**src/rtl/h1_pkg.sv**
```systemverilog
// ---------------------------------------------------------------------------
// h1_pkg
// Shared definitions for the H1 channel scheduler.
//   W_DEFAULT : default sample/result width
//   h1_state_e: scheduler FSM encoding (IDLE / CALC / HOLD)
//   ch_width  : channel-id width for a power-of-two channel count
// ---------------------------------------------------------------------------
package h1_pkg;

  localparam int W_DEFAULT = 16;

  typedef enum logic [1:0] {
    ST_IDLE = 2'd0,
    ST_CALC = 2'd1,
    ST_HOLD = 2'd2
  } h1_state_e;

  // Smallest w with 2**w >= n; exact log2 for the power-of-two counts used here.
  function automatic int ch_width(input int n);
    int w;
    w = 0;
    for (int i = 0; i < 31; i++) begin
      if ((32'd1 << i) < n) begin
        w = i + 1;
      end else begin
        w = w;
      end
    end
    return w;
  endfunction

endpackage

```
**src/rtl/h1_tap_alu.sv**
```systemverilog
// ---------------------------------------------------------------------------
// h1_tap_alu
// Combinational H1 tap: y = (d1<<1) + (d1<<2) - (d2<<1) = 6*d1 - 2*d2.
// Every term is truncated to W bits and the sum wraps modulo 2**W.
// Ports:
//   d1 in  W  previous sample x[n-1]
//   d2 in  W  sample before that, x[n-2]
//   y  out W  filter tap result
// ---------------------------------------------------------------------------
module h1_tap_alu #(
  parameter int W = 16
) (
  input  logic [W-1:0] d1,
  input  logic [W-1:0] d2,
  output logic [W-1:0] y
);

  logic [W-1:0] d1_x2_s;
  logic [W-1:0] d1_x4_s;
  logic [W-1:0] d2_x2_s;

  // Shift-and-add datapath; shifted-out MSBs are dropped on purpose.
  always_comb begin
    d1_x2_s = {d1[W-2:0], 1'b0};
    d1_x4_s = {d1[W-3:0], 2'b00};
    d2_x2_s = {d2[W-2:0], 1'b0};
    y       = d1_x2_s + d1_x4_s - d2_x2_s;
  end

endmodule

```
**src/rtl/h1_channel_scheduler.sv**
```systemverilog
// ---------------------------------------------------------------------------
// h1_channel_scheduler
// Shares one H1 tap ALU across NCH channels. Requests are granted
// round-robin, the granted channel's result is computed from its own
// two-sample history, and the result is offered on a valid/ready port.
// Ports:
//   CLK       in  1      clock, rising edge
//   reset     in  1      synchronous active-low reset
//   in_valid  in  NCH    per-channel sample request
//   in_data   in  NCH*W  channel c sample at [c*W +: W]
//   in_ready  out NCH    one-hot grant (IDLE only)
//   hist_clr  in  1      synchronous clear of every channel history
//   out_valid out 1      result available
//   out_data  out W      H1 result
//   out_ch    out CW     channel id of out_data
//   out_ready in  1      downstream accepts result (HOLD only)
// ---------------------------------------------------------------------------
module h1_channel_scheduler
  import h1_pkg::*;
#(
  parameter int NCH = 4,
  parameter int W   = W_DEFAULT,
  localparam int CW = ch_width(NCH)
) (
  input  logic             CLK,
  input  logic             reset,
  input  logic [NCH-1:0]   in_valid,
  input  logic [NCH*W-1:0] in_data,
  output logic [NCH-1:0]   in_ready,
  input  logic             hist_clr,
  output logic             out_valid,
  output logic [W-1:0]     out_data,
  output logic [CW-1:0]    out_ch,
  input  logic             out_ready
);

  h1_state_e      state_q, state_d;
  logic [CW-1:0]  rr_ptr_q, rr_ptr_d;
  logic [CW-1:0]  ch_q, ch_d;
  logic [W-1:0]   x_q, x_d;
  logic           out_valid_q, out_valid_d;
  logic [W-1:0]   out_data_q, out_data_d;
  logic [CW-1:0]  out_ch_q, out_ch_d;
  logic [W-1:0]   d1_q [NCH];
  logic [W-1:0]   d1_d [NCH];
  logic [W-1:0]   d2_q [NCH];
  logic [W-1:0]   d2_d [NCH];

  logic           grant_found_s;
  logic [CW-1:0]  grant_ch_s;
  logic [CW-1:0]  cand_s;
  logic [NCH-1:0] in_ready_s;
  logic [W-1:0]   alu_y_s;

  // Shared tap arithmetic, always looking at the captured channel's history.
  h1_tap_alu #(.W(W)) u_alu (
    .d1 (d1_q[ch_q]),
    .d2 (d2_q[ch_q]),
    .y  (alu_y_s)
  );

  // Round-robin picker: first requester at or after rr_ptr, wrapping mod NCH.
  always_comb begin
    grant_found_s = 1'b0;
    grant_ch_s    = {CW{1'b0}};
    cand_s        = {CW{1'b0}};
    for (int i = 0; i < NCH; i++) begin
      cand_s        = rr_ptr_q + CW'(i);
      grant_ch_s    = (!grant_found_s && in_valid[cand_s]) ? cand_s : grant_ch_s;
      grant_found_s = grant_found_s | in_valid[cand_s];
    end
  end

  // State register and all datapath flops.
  always_ff @(posedge CLK) begin
    if (!reset) begin
      state_q     <= ST_IDLE;
      rr_ptr_q    <= {CW{1'b0}};
      ch_q        <= {CW{1'b0}};
      x_q         <= {W{1'b0}};
      out_valid_q <= 1'b0;
      out_data_q  <= {W{1'b0}};
      out_ch_q    <= {CW{1'b0}};
      for (int c = 0; c < NCH; c++) begin
        d1_q[c] <= {W{1'b0}};
        d2_q[c] <= {W{1'b0}};
      end
    end else begin
      state_q     <= state_d;
      rr_ptr_q    <= rr_ptr_d;
      ch_q        <= ch_d;
      x_q         <= x_d;
      out_valid_q <= out_valid_d;
      out_data_q  <= out_data_d;
      out_ch_q    <= out_ch_d;
      for (int c = 0; c < NCH; c++) begin
        d1_q[c] <= d1_d[c];
        d2_q[c] <= d2_d[c];
      end
    end
  end

  // Next-state logic.
  always_comb begin
    state_d = state_q;
    case (state_q)
      ST_IDLE: state_d = grant_found_s ? ST_CALC : ST_IDLE;
      ST_CALC: state_d = ST_HOLD;
      ST_HOLD: state_d = out_ready ? ST_IDLE : ST_HOLD;
      default: state_d = ST_IDLE;
    endcase
  end

  // Per-state outputs, capture, result register and history update.
  always_comb begin
    in_ready_s  = {NCH{1'b0}};
    rr_ptr_d    = rr_ptr_q;
    ch_d        = ch_q;
    x_d         = x_q;
    out_valid_d = out_valid_q;
    out_data_d  = out_data_q;
    out_ch_d    = out_ch_q;
    for (int c = 0; c < NCH; c++) begin
      d1_d[c] = d1_q[c];
      d2_d[c] = d2_q[c];
    end
    case (state_q)
      ST_IDLE: begin
        if (grant_found_s) begin
          in_ready_s[grant_ch_s] = 1'b1;
          x_d  = in_data[int'(grant_ch_s)*W +: W];
          ch_d = grant_ch_s;
        end else begin
          in_ready_s = {NCH{1'b0}};
        end
      end
      ST_CALC: begin
        // Result uses the history as it stood before this edge.
        out_data_d  = alu_y_s;
        out_ch_d    = ch_q;
        out_valid_d = 1'b1;
        d2_d[ch_q]  = d1_q[ch_q];
        d1_d[ch_q]  = x_q;
      end
      ST_HOLD: begin
        if (out_ready) begin
          out_valid_d = 1'b0;
          rr_ptr_d    = ch_q + CW'(1'b1);
        end else begin
          out_valid_d = out_valid_q;
        end
      end
      default: begin
        in_ready_s = {NCH{1'b0}};
      end
    endcase
    // A clear wins over the CALC history update but not over the result.
    if (hist_clr) begin
      for (int c = 0; c < NCH; c++) begin
        d1_d[c] = {W{1'b0}};
        d2_d[c] = {W{1'b0}};
      end
    end else begin
      ch_d = ch_d;
    end
  end

  // Grants are suppressed while reset is asserted.
  always_comb begin
    in_ready = reset ? in_ready_s : {NCH{1'b0}};
  end

  assign out_valid = out_valid_q;
  assign out_data  = out_data_q;
  assign out_ch    = out_ch_q;

endmodule

```
**config.mk**
```make
export PLATFORM = asap7
export DESIGN_NAME = h1_channel_scheduler
export DESIGN_NICKNAME = d
export VERILOG_FILES = /design/src/rtl/h1_pkg.sv /design/src/rtl/h1_tap_alu.sv /design/src/rtl/h1_channel_scheduler.sv
export SDC_FILE = /design/constraint.sdc
export NUM_CORES = 1
export LEC_CHECK = 0
export BUFFER_PORTS_ARGS = -buffer_cell BUFx4_ASAP7_75t_R
export CORE_ASPECT_RATIO = 0.7
export CORE_MARGIN = 1
export CORE_UTILIZATION = 65
export CORNER = WC
export CTS_CLUSTER_DIAMETER = 5
export CTS_CLUSTER_SIZE = 16
export DETAILED_ROUTE_END_ITERATION = 8
export HOLD_SLACK_MARGIN = 8.0
export PLACE_DENSITY = 0.88
export SETUP_SLACK_MARGIN = 40.0
export SKIP_LAST_GASP = 1
export SLEW_MARGIN = 10
export SYNTH_ARGS = -nofsm -noshare
export SYNTH_HDL_FRONTEND = slang
export SYNTH_SLANG_ARGS = --single-unit
```
**constraint.sdc**
```tcl
# times in ps, capacitances in fF
create_clock -name CLK -period 2420 [get_ports CLK]
set_clock_uncertainty 20 [all_clocks]
set_input_delay 121 -clock CLK [delete_from_list [all_inputs] [get_ports CLK]]
set_output_delay 121 -clock CLK [all_outputs]
set_load 2 [all_outputs]
```
==> out/metrics.cfg, run 1 <==
[status]
status = complete, no violations

[floorplan]
die_width_um = 19.43
initial_utilization_pct = 66.93
die_h_um = 14.20
rows = 44
die-area_um2 = 276.0
core_um2 = 206.6
io_pins = 95

[synth]
ys.warnings.count = 1
yosysSeqAreaShare_pct = 33.96
synth.avg_cell_area_um2 = 0.1215
synthArstFlopShare_pct = 0
syn_nets = 1223
ys.flop_type = DFFHQNx1
ys_types = 34
syn_area_um2 = 138.3
synth_cells = 1138
yosys_register_bits = 161

[final_layout]
antennaDiodeCount = 0
fin_util_pct = 68.49
area_growth_pct = 2.330
drive_gt1_share_pct = 48.02
n_fill_cell = 926
final_nets = 1130

[worst_setup_path]
arrival_ps = 1193
path_max_fanout = 39
critPathKind = reg2reg
cp-end-kind = flop
path_buf_inv = 3
critical_path_required_ps = 2501
crit_path_max_incr_delay_ps = 186
path_depth = 13
rr_worst_depth = 13
path_cells = INVx2 -> BUFx2 -> OAI21x1 -> AO21x1 -> INVx1 -> FAx1 -> XNOR2x2 -> AND2x2 -> OA211x2 -> AO21x2 -> AO221x1 -> XOR2x2 -> OA21x2
cp-start-kind = flop
slowest_stage = DFFHQNx3
cp_top_family = compound AO/OA/AOI/OAI gates

[sta]
layout_min_cycle_time_ps = 1112
rsz0062_at_grt = false
holdWs_ps = 53.25
maxSlewViolCount = 0
fmax_mhz = 899.6
worst_pin_slew_ps = 275.8
finalSetupTns_ps = 0
hold_viol_final = 0
report.final.setup_viol = 0
period_share_pct = 45.93
slew_headroom_pct = 13.82

[global_routing]
grt_pass1_vias = 8104
grt_pass1_wl_mm = 3.845
grt_start_max_net_pins = 66
grt_remaining_overflow = 0
grt_usage_pct = 10.53

[clock_tree]
cts_tree = done
cts_resized = 0
insertion_delay_ps = 126
clkTransAtPathRegs_ps = 26
clock_path_buffers = 2
cts_setup_buffers = 0
cts.htree.levels = 4
cts_hold_buffers = 0
root_buffer = BUFx4
cts_buffers = 17
cts.sinks = 161

[routing]
viasPerCell = 7.953
drt-initial-drc-count = 311
ant_nets = 0
routed_wl_mm = 2.413
num_vias = 9114
drc = 0
wl_per_cell_um = 2.106
first_pass_iters = 5

[pwr]
power_density_nw_per_um2 = 1474
peakVddDrop_mv = 0.6074
p_leak_nw = 1951

[min_path]
hp-class = in2reg
hold-path-cell-count = 4

[placement]
gp_congestion = 0.5498
dpl.hpwl_mm = 1.588
io_buffers = 89

[job]
max_cap_viol_count = 0

power breakdown:
part,leakage [nW],total (mW),internal (mW),switching (mW)
Combinational,1400,0.0730,0.0393,0.0323
Clock,128,0.0644,0.0384,0.0259
Sequential,419,0.0712,0.0682,0.00257
Total,1950,0.209,0.146,0.0608
cell families (layout without fill, tap and decap cells):
logic type / after synthesis / in the layout / synth area share (%)
AOI/OAI and AO/OA: 350 / 350 / 27.98
buffers and inverters: 302 / 222 / 14.40
and+or+nand+nor: 270 / 270 / 17.16
DFF: 161 / 161 / 33.96
xor gates and xnor gates: 31 / 31 / 3.606
adders and majority gates: 23 / 23 / 2.868
other: 1 / 1 / 0.03164
worst reg2reg max path, delay by kind of cell (launching register included):
| kind | cells | stage delay, ps |
|---|---|---|
| XOR/XNOR | 2 | 143 |
| buffers and inverters | 3 | 276 |
| AND/OR/NAND/NOR | 1 | 37 |
| adder cells (fa/ha/maj) | 1 | 145 |
| AO/OA/AOI/OAI | 6 | 283 |
| flip-flops | 1 | 186 |
through the flow:
| step | cells | power, mW | setup WS, ps | area [um^2] |
|---|---|---|---|---|
| floorplan | 1138 | 0.1381 | 1505 | 138.3 |
| global placement | 1114 | 0.1451 | 1348 | 134.8 |
| detailed placement | 1114 | 0.1458 | 1335 | 134.8 |
| CTS | 1146 | 0.2085 | 1313 | 141.5 |
| global route | 1146 | 0.2139 | 1271 | 141.5 |
| finish | 1146 | 0.2086 | 1308 | 141.5 |
layout make-up:
type                       count  area [um^2]  area share [%]
multi-input combinational    674        71.35           50.43
sequential                   161        46.98           33.20
timing repair buffer         100        9.929           7.018
clock buffer                  23        5.263           3.720
inverter                      90        3.951           2.793
tap                           88        2.566           1.814
clock inverter                 9        1.400          0.9893
tie                            1      0.04374         0.03092
path summary, 6_finish.rpt:
check                                             from                   endpoint  slack (ps)
worst max register to register                    flop  out_data[12]$_SDFFE_PN0P_        1308
worst min-delay path                         out_ready      state_q[1]$_SDFF_PN0_          53
worst min register to register  out_valid$_SDFFE_PN0P_     out_valid$_SDFFE_PN0P_          95
worst max-delay path                              flop  out_data[12]$_SDFFE_PN0P_        1308
synth_stat cells (2+ instances only):
cell        n  area [um^2]
DFFHQNx1  161        46.95
AO21x2      2       0.2041
AOI211x1    2       0.3499
BUFx3       7       0.6124
INVx1      89        3.893
AOI21x1     3       0.3499
NOR2x1      2       0.1750
OAI21x1    27        3.149
AO221x1     4       0.5832
AND3x1     11       0.9623
XNOR2x2     8        1.283
BUFx6f      3       0.4374
OR3x1       2       0.1750
AO32x1      3       0.3499
MAJx2      10        1.312
BUFx2     201        14.65
AO211x2     3       0.6998
OA211x2   173        20.18
OR2x2      50        4.374
OA21x2     58        5.919
NAND2x1   156        13.65
FAx1       13        2.654
AND2x2     46        4.024
AO31x2      2       0.4666
AO21x1     72        6.299
XOR2x2     22        3.528
state kept, by name, summed over array words and instances, names as in the netlist, named ones only:
register / count
x_q: 15
state_q: 2
out_ch: 2
d2_q: 60
ch_q: 2
rr_ptr_q: 2
d1_q: 60
out_data: 15
out_valid: 1
cell usage in the layout (no fill, tap or decap), types with 3 or more instances in the layout:
cell,count
BUFx2,10
BUFx10,16
FAx1,13
OA21x2,58
DFFHQNx1,160
AO32x1,3
AOI21x1,3
MAJx2,10
INVx6,3
AND2x2,46
OAI21x1,27
AND3x1,11
OR2x2,50
BUFx3,3
XOR2x2,22
AO211x2,3
AO21x1,72
XNOR2x2,8
OA211x2,173
NAND2x1,156
AO221x1,4
INVx1,89
BUFx4,90
BUFx24,4
per-layer routing:
| metal | global-route usage, % | wire length [um] | up-vias |
|---|---|---|---|
| M2 | 26.42 | 983 | 4963 |
| M4 | 2.517 | 242 | 97 |
| M7 | 0 | 0 | - |
| M6 | 0 | 0 | 0 |
| M3 | 19.68 | 1093 | 573 |
| M5 | 2.701 | 93 | 0 |
| M1 | - | - | 3481 |
Note: power is estimated with default switching activity, not from simulation.
==> run 2: changes to the inputs <==
--- a/config.mk
+++ b/config.mk
@@ -8,13 +8,13 @@
 export BUFFER_PORTS_ARGS = -buffer_cell BUFx4_ASAP7_75t_R
 export CORE_ASPECT_RATIO = 0.7
 export CORE_MARGIN = 1
-export CORE_UTILIZATION = 65
+export CORE_UTILIZATION = 55
 export CORNER = WC
 export CTS_CLUSTER_DIAMETER = 5
 export CTS_CLUSTER_SIZE = 16
 export DETAILED_ROUTE_END_ITERATION = 8
 export HOLD_SLACK_MARGIN = 8.0
-export PLACE_DENSITY = 0.88
+export PLACE_DENSITY = 0.79
 export SETUP_SLACK_MARGIN = 40.0
 export SKIP_LAST_GASP = 1
 export SLEW_MARGIN = 10
==> constraint.sdc (replaced) <==
# times in ps, capacitances in fF
create_clock -name CLK -period 914 [get_ports CLK]
set_clock_uncertainty 20 [all_clocks]
set_input_delay 45.7 -clock CLK [delete_from_list [all_inputs] [get_ports CLK]]
set_output_delay 45.7 -clock CLK [all_outputs]
set_load 2 [all_outputs]
==> out/metrics.cfg, run 2 (same netlist as run 1, synthesis figures left out) <==
[clock_tree]
clkTransAtPathRegs_ps = 24
clock_path_buffers = 2
root_buffer = BUFx4
cts_tree = done
cts.sinks = 161
insertion_delay_ps = 126
cts.htree.levels = 4
cts_buffers = 17

[final_layout]
fin_util_pct = 58.91
reg_top3 = d1_q (60), d2_q (60)
layout_commonest_cell = OA211x2
drive_gt1_share_pct = 49.95
antennaDiodeCount = 0
fin_cells = 1195
area_growth_pct = 4.366
seq_area_um2 = 46.98
mostFrequentLayoutCells = OA211x2 (173), DFFHQNx1 (160), NAND2x1 (156), BUFx4 (90), INVx1 (89)
design_area_um2 = 144.3
final_nets = 1171
multi_input_area_um2 = 71.35
n_fill_cell = 1163

[pwr]
power_density_nw_per_um2 = 3724
p_leak_nw = 1999
peakVddDrop_mv = 1.445
power_mw = 0.5374

[global_routing]
grt_pass1_wl_mm = 3.916
grt_start_max_net_pins = 72
grt_usage_pct = 9.301
grt_remaining_overflow = 0
grt_pass1_vias = 8322

[worst_setup_path]
slowest_stage = FAx1
critPathKind = reg2reg
cp-end-kind = flop
path_cells = INVx2 -> BUFx3 -> OAI21x1 -> AO21x1 -> FAx1 -> XNOR2x2 -> AND2x2 -> OA211x2 -> AO21x2 -> AO221x1 -> XOR2x2 -> OA21x2
path_max_fanout = 12
crit_path_max_incr_delay_ps = 136
arrival_ps = 934
critical_path_required_ps = 996
cp-start-kind = flop

[floorplan]
die_width_um = 20.95
rows = 48
core_um2 = 244.9
io_pins = 95
initial_utilization_pct = 56.45
die-area_um2 = 319.8
die_h_um = 15.27

[routing]
drt-initial-drc-count = 304
first_pass_iters = 4
num_vias = 9230
wl_per_cell_um = 2.022
ant_nets = 0
viasPerCell = 7.724
drc = 0
routed_wl_mm = 2.416

[placement]
gp_congestion = 0.5566
dpl.hpwl_mm = 1.614
place_inst = 1132
io_buffers = 89
placed_cell_area_um2 = 136.2

[sta]
finalSetupTns_ps = 0
worst_pin_slew_ps = 257.7
report.final.setup_viol = 0
hold_viol_final = 0
maxSlewViolCount = 0
slew_headroom_pct = 19.46
period_share_pct = 93.17
rsz0062_at_grt = true
fmax_mhz = 1174
layout_min_cycle_time_ps = 851.6

[status]
status = complete, no violations

[job]
max_cap_viol_count = 0

[min_path]
hp-class = in2reg

-- run 2: cell types whose count changed in the layout (fill, tap and decap cells not counted), sizes merged --
| cell | change |
|---|---|
| BUF | +45 |
| CKINVDC | -1 |
| INV | -3 |
-- run 2: layout make-up --
class | count | area share [%]
inverter | 90 | 2.738
clock inverter | 5 | 0.4244
clock buffer | 27 | 3.547
tie | 1 | 0.03031
sequential | 161 | 32.56
timing repair buffer | 141 | 9.316
tap | 96 | 1.940
multi-input combinational | 674 | 49.45
-- run 2: final timing paths --
check / to / slack [ps] / depth (start not counted) / startpoint
setup / recovery: out_data[12]$_SDFFE_PN0P_ / 62 / 12 / flop
hold / removal: x_q[9]$_SDFFE_PN0P_ / 12 / 4 / in_data[57]
setup reg to reg: out_data[12]$_SDFFE_PN0P_ / 62 / 12 / flop
hold reg to reg: out_ch[1]$_SDFFE_PN0P_ / 94 / 2 / out_ch[1]$_SDFFE_PN0P_
-- run 2: critical path, delay by kind of cell, from the launching register on --
kind,cells,cell delay [ps]
AO/OA/AOI/OAI,6,244
XOR/XNOR,2,137
adder cells (fa/ha/maj),1,136
buffers and inverters,2,122
flip-flops,1,129
AND/OR/NAND/NOR,1,37
-- run 2: per-stage QoR --
| stage | worst slack, ps | hold WS (ps) |
|---|---|---|
| after global placement | 40.94 | 94.00 |
| after floorplan | 40.44 | 69.63 |
| after global routing | 36.35 | 8.089 |
| after CTS | 48.13 | 11.87 |
| final | 62.43 | 12.50 |
| after detailed placement | 30.88 | 94.19 |
-- run 2: where the power goes --
part / total [mW] / switching, mW / internal (mW)
sequential: 0.186 / 0.00524 / 0.181
clock: 0.153 / 0.0610 / 0.0920
combinational: 0.198 / 0.0876 / 0.109
-- run 2: what timing repair did --
action,CTS,global route
pin swaps,2,5
setup buffers,2,10
resized for setup,0,1
endpoints found under the setup margin,3,5
hold buffers,19,0
hold endpoints to repair,21,0
gates cloned,0,0
-- run 2: layer usage --
layer  vias to the layer above  track usage, %  wire length [um]
M4                          84           2.874               232
M1                        3564               -                 -
M7                           -               0                 0
M6                           0               0                 0
M3                         537           16.97              1093
M2                        5045           23.74              1017
M5                           0           1.875                73
==> run 3: changes to the inputs <==
--- a/config.mk
+++ b/config.mk
@@ -8,13 +8,13 @@
 export BUFFER_PORTS_ARGS = -buffer_cell BUFx4_ASAP7_75t_R
 export CORE_ASPECT_RATIO = 0.7
 export CORE_MARGIN = 1
-export CORE_UTILIZATION = 55
+export CORE_UTILIZATION = 60
 export CORNER = WC
 export CTS_CLUSTER_DIAMETER = 5
 export CTS_CLUSTER_SIZE = 16
 export DETAILED_ROUTE_END_ITERATION = 8
 export HOLD_SLACK_MARGIN = 8.0
-export PLACE_DENSITY = 0.79
+export PLACE_DENSITY = 0.82
 export SETUP_SLACK_MARGIN = 40.0
 export SKIP_LAST_GASP = 1
 export SLEW_MARGIN = 10
==> constraint.sdc (replaced) <==
# times in ps, capacitances in fF
create_clock -name CLK -period 884 [get_ports CLK]
set_clock_uncertainty 20 [all_clocks]
set_input_delay 44.2 -clock CLK [delete_from_list [all_inputs] [get_ports CLK]]
set_output_delay 44.2 -clock CLK [all_outputs]
set_load 2 [all_outputs]
==> out/metrics.cfg, run 3 (same netlist as run 1, synthesis figures left out) <==
[status]
status = complete, no violations

[worst_setup_path]
path_cells = BUFx6f -> BUFx3 -> OR2x2 -> OAI21x1 -> AO21x1 -> INVx2 -> FAx1 -> BUFx3 -> XOR2x2 -> AND2x2 -> AO32x1 -> AND2x2 -> AOI211x1 -> XNOR2x2 -> OA21x2
slowest_stage = DFFHQNx3
path_max_fanout = 15
path_buf_inv = 4
cp_top_family = compound AO/OA/AOI/OAI gates
cp-start-kind = flop
critPathKind = reg2reg
cp-end-kind = flop
critical_path_required_ps = 980
crit_path_max_incr_delay_ps = 119
arrival_ps = 928

[routing]
num_vias = 9245
drt-initial-drc-count = 289
wl_per_cell_um = 2.055
first_pass_iters = 4
drc = 0
routed_wl_mm = 2.452
viasPerCell = 7.749
ant_nets = 0

[clock_tree]
cts.htree.levels = 4
clock_path_buffers = 2
insertion_delay_ps = 126
clkTransAtPathRegs_ps = 24
root_buffer = BUFx4
cts_tree = done
cts.sinks = 161
cts_buffers = 17

[final_layout]
reg_top3 = d1_q (60), d2_q (60)
n_fill_cell = 1088
fin_cells = 1193
layout_commonest_cell = OA211x2
final_nets = 1173
design_area_um2 = 144.3
antennaDiodeCount = 0
mostFrequentLayoutCells = OA211x2 (173), DFFHQNx1 (160), NAND2x1 (156), BUFx4 (90), INVx1 (82)
drive_gt1_share_pct = 50.68
area_growth_pct = 4.355

[floorplan]
rows = 46
initial_utilization_pct = 61.54
die_width_um = 20.14
die-area_um2 = 296.1
io_pins = 95
core_um2 = 224.7
die_h_um = 14.70

[min_path]
hp-class = in2reg

[placement]
io_buffers = 89
dpl.hpwl_mm = 1.664
placed_cell_area_um2 = 136.3
gp_congestion = 0.5577
place_inst = 1129

[global_routing]
grt_pass1_wl_mm = 3.887
grt_usage_pct = 9.983
grt_remaining_overflow = 0
grt_pass1_vias = 8213
grt_start_max_net_pins = 69

[pwr]
p_leak_nw = 2011
power_density_nw_per_um2 = 3843
peakVddDrop_mv = 1.723

[sta]
maxSlewViolCount = 0
slew_headroom_pct = 23.29
worst_pin_slew_ps = 245.5
period_share_pct = 94.09
holdWs_ps = 13.61
rsz0062_at_grt = true
hold_viol_final = 0
report.final.setup_viol = 0
finalSetupTns_ps = 0
fmax_mhz = 1202
layout_min_cycle_time_ps = 831.7

[job]
max_cap_viol_count = 0

==> run 3: changes by cell type in the layout (fill, tap and decap cells not counted), moves of 2 or more <==
cell	previous run	this run
BUFx10	21	19
INVx1	89	82
INVx2	1	8
BUFx6f	4	6
INVx3	4	2
BUFx4f	0	5
BUFx5	4	2
==> run 3: area by class of cell <==
type,count,area (um^2),share of cell area [%]
multi-input cells,674,71.35,49.45
flip-flops and latches,161,46.98,32.56
well taps,92,2.683,1.859
repair buffers,143,13.66,9.468
clock buffers,28,5.147,3.567
clock inverters,4,0.3645,0.2526
tie cells,1,0.04374,0.03032
inverters,90,4.053,2.809
==> run 3: worst min-delay path, stage by stage <==
cell and delay (ps):
BUFx2 23, BUFx4 67, OA21x2 41
==> run 3: path summary, 6_finish.rpt <==
kind,from,to,slack [ps],depth (start not counted)
max,flop,out_data[14]$_SDFFE_PN0P_,52,15
min,reset,out_valid$_SDFFE_PN0P_,14,3
max reg2reg,flop,out_data[14]$_SDFFE_PN0P_,52,15
min reg2reg,out_ch[1]$_SDFFE_PN0P_,out_ch[1]$_SDFFE_PN0P_,95,2
==> run 3: metal layers <==
layer  up-vias  wire length [um]  track usage, %
M1        3567                 -               -
M2        5027               999           25.18
M3         574              1126           18.67
M4          75               250           2.762
M5           2                76           2.075
M6           0                 0               0
M7           -                 0               0
==> run 3: where the power goes <==
| part | switching, mW | total, mW | internal [mW] |
|---|---|---|---|
| sequential | 0.00538 | 0.193 | 0.187 |
| combinational | 0.0902 | 0.204 | 0.113 |
| clock | 0.0635 | 0.158 | 0.0939 |
==> run 3: repair_timing <==
item	CTS	global route
endpoints found under the hold margin	22	3
setup buffers	1	11
endpoints found under the setup margin	4	6
hold buffers	17	3
pin swaps	2	6
resized for setup	1	5
==> run 3: stage by stage <==
step | setup WS, ps | util (%) | power [mW]
after global placement | 36.94 | 60.66 | 0.3950
after global routing | 23.96 | 64.22 | 0.5705
after detailed placement | 30.01 | 60.66 | 0.3968
after CTS | 39.38 | 63.71 | 0.5519
final | 52.29 | 64.22 | 0.5545
after floorplan | 30.64 | - | 0.3769
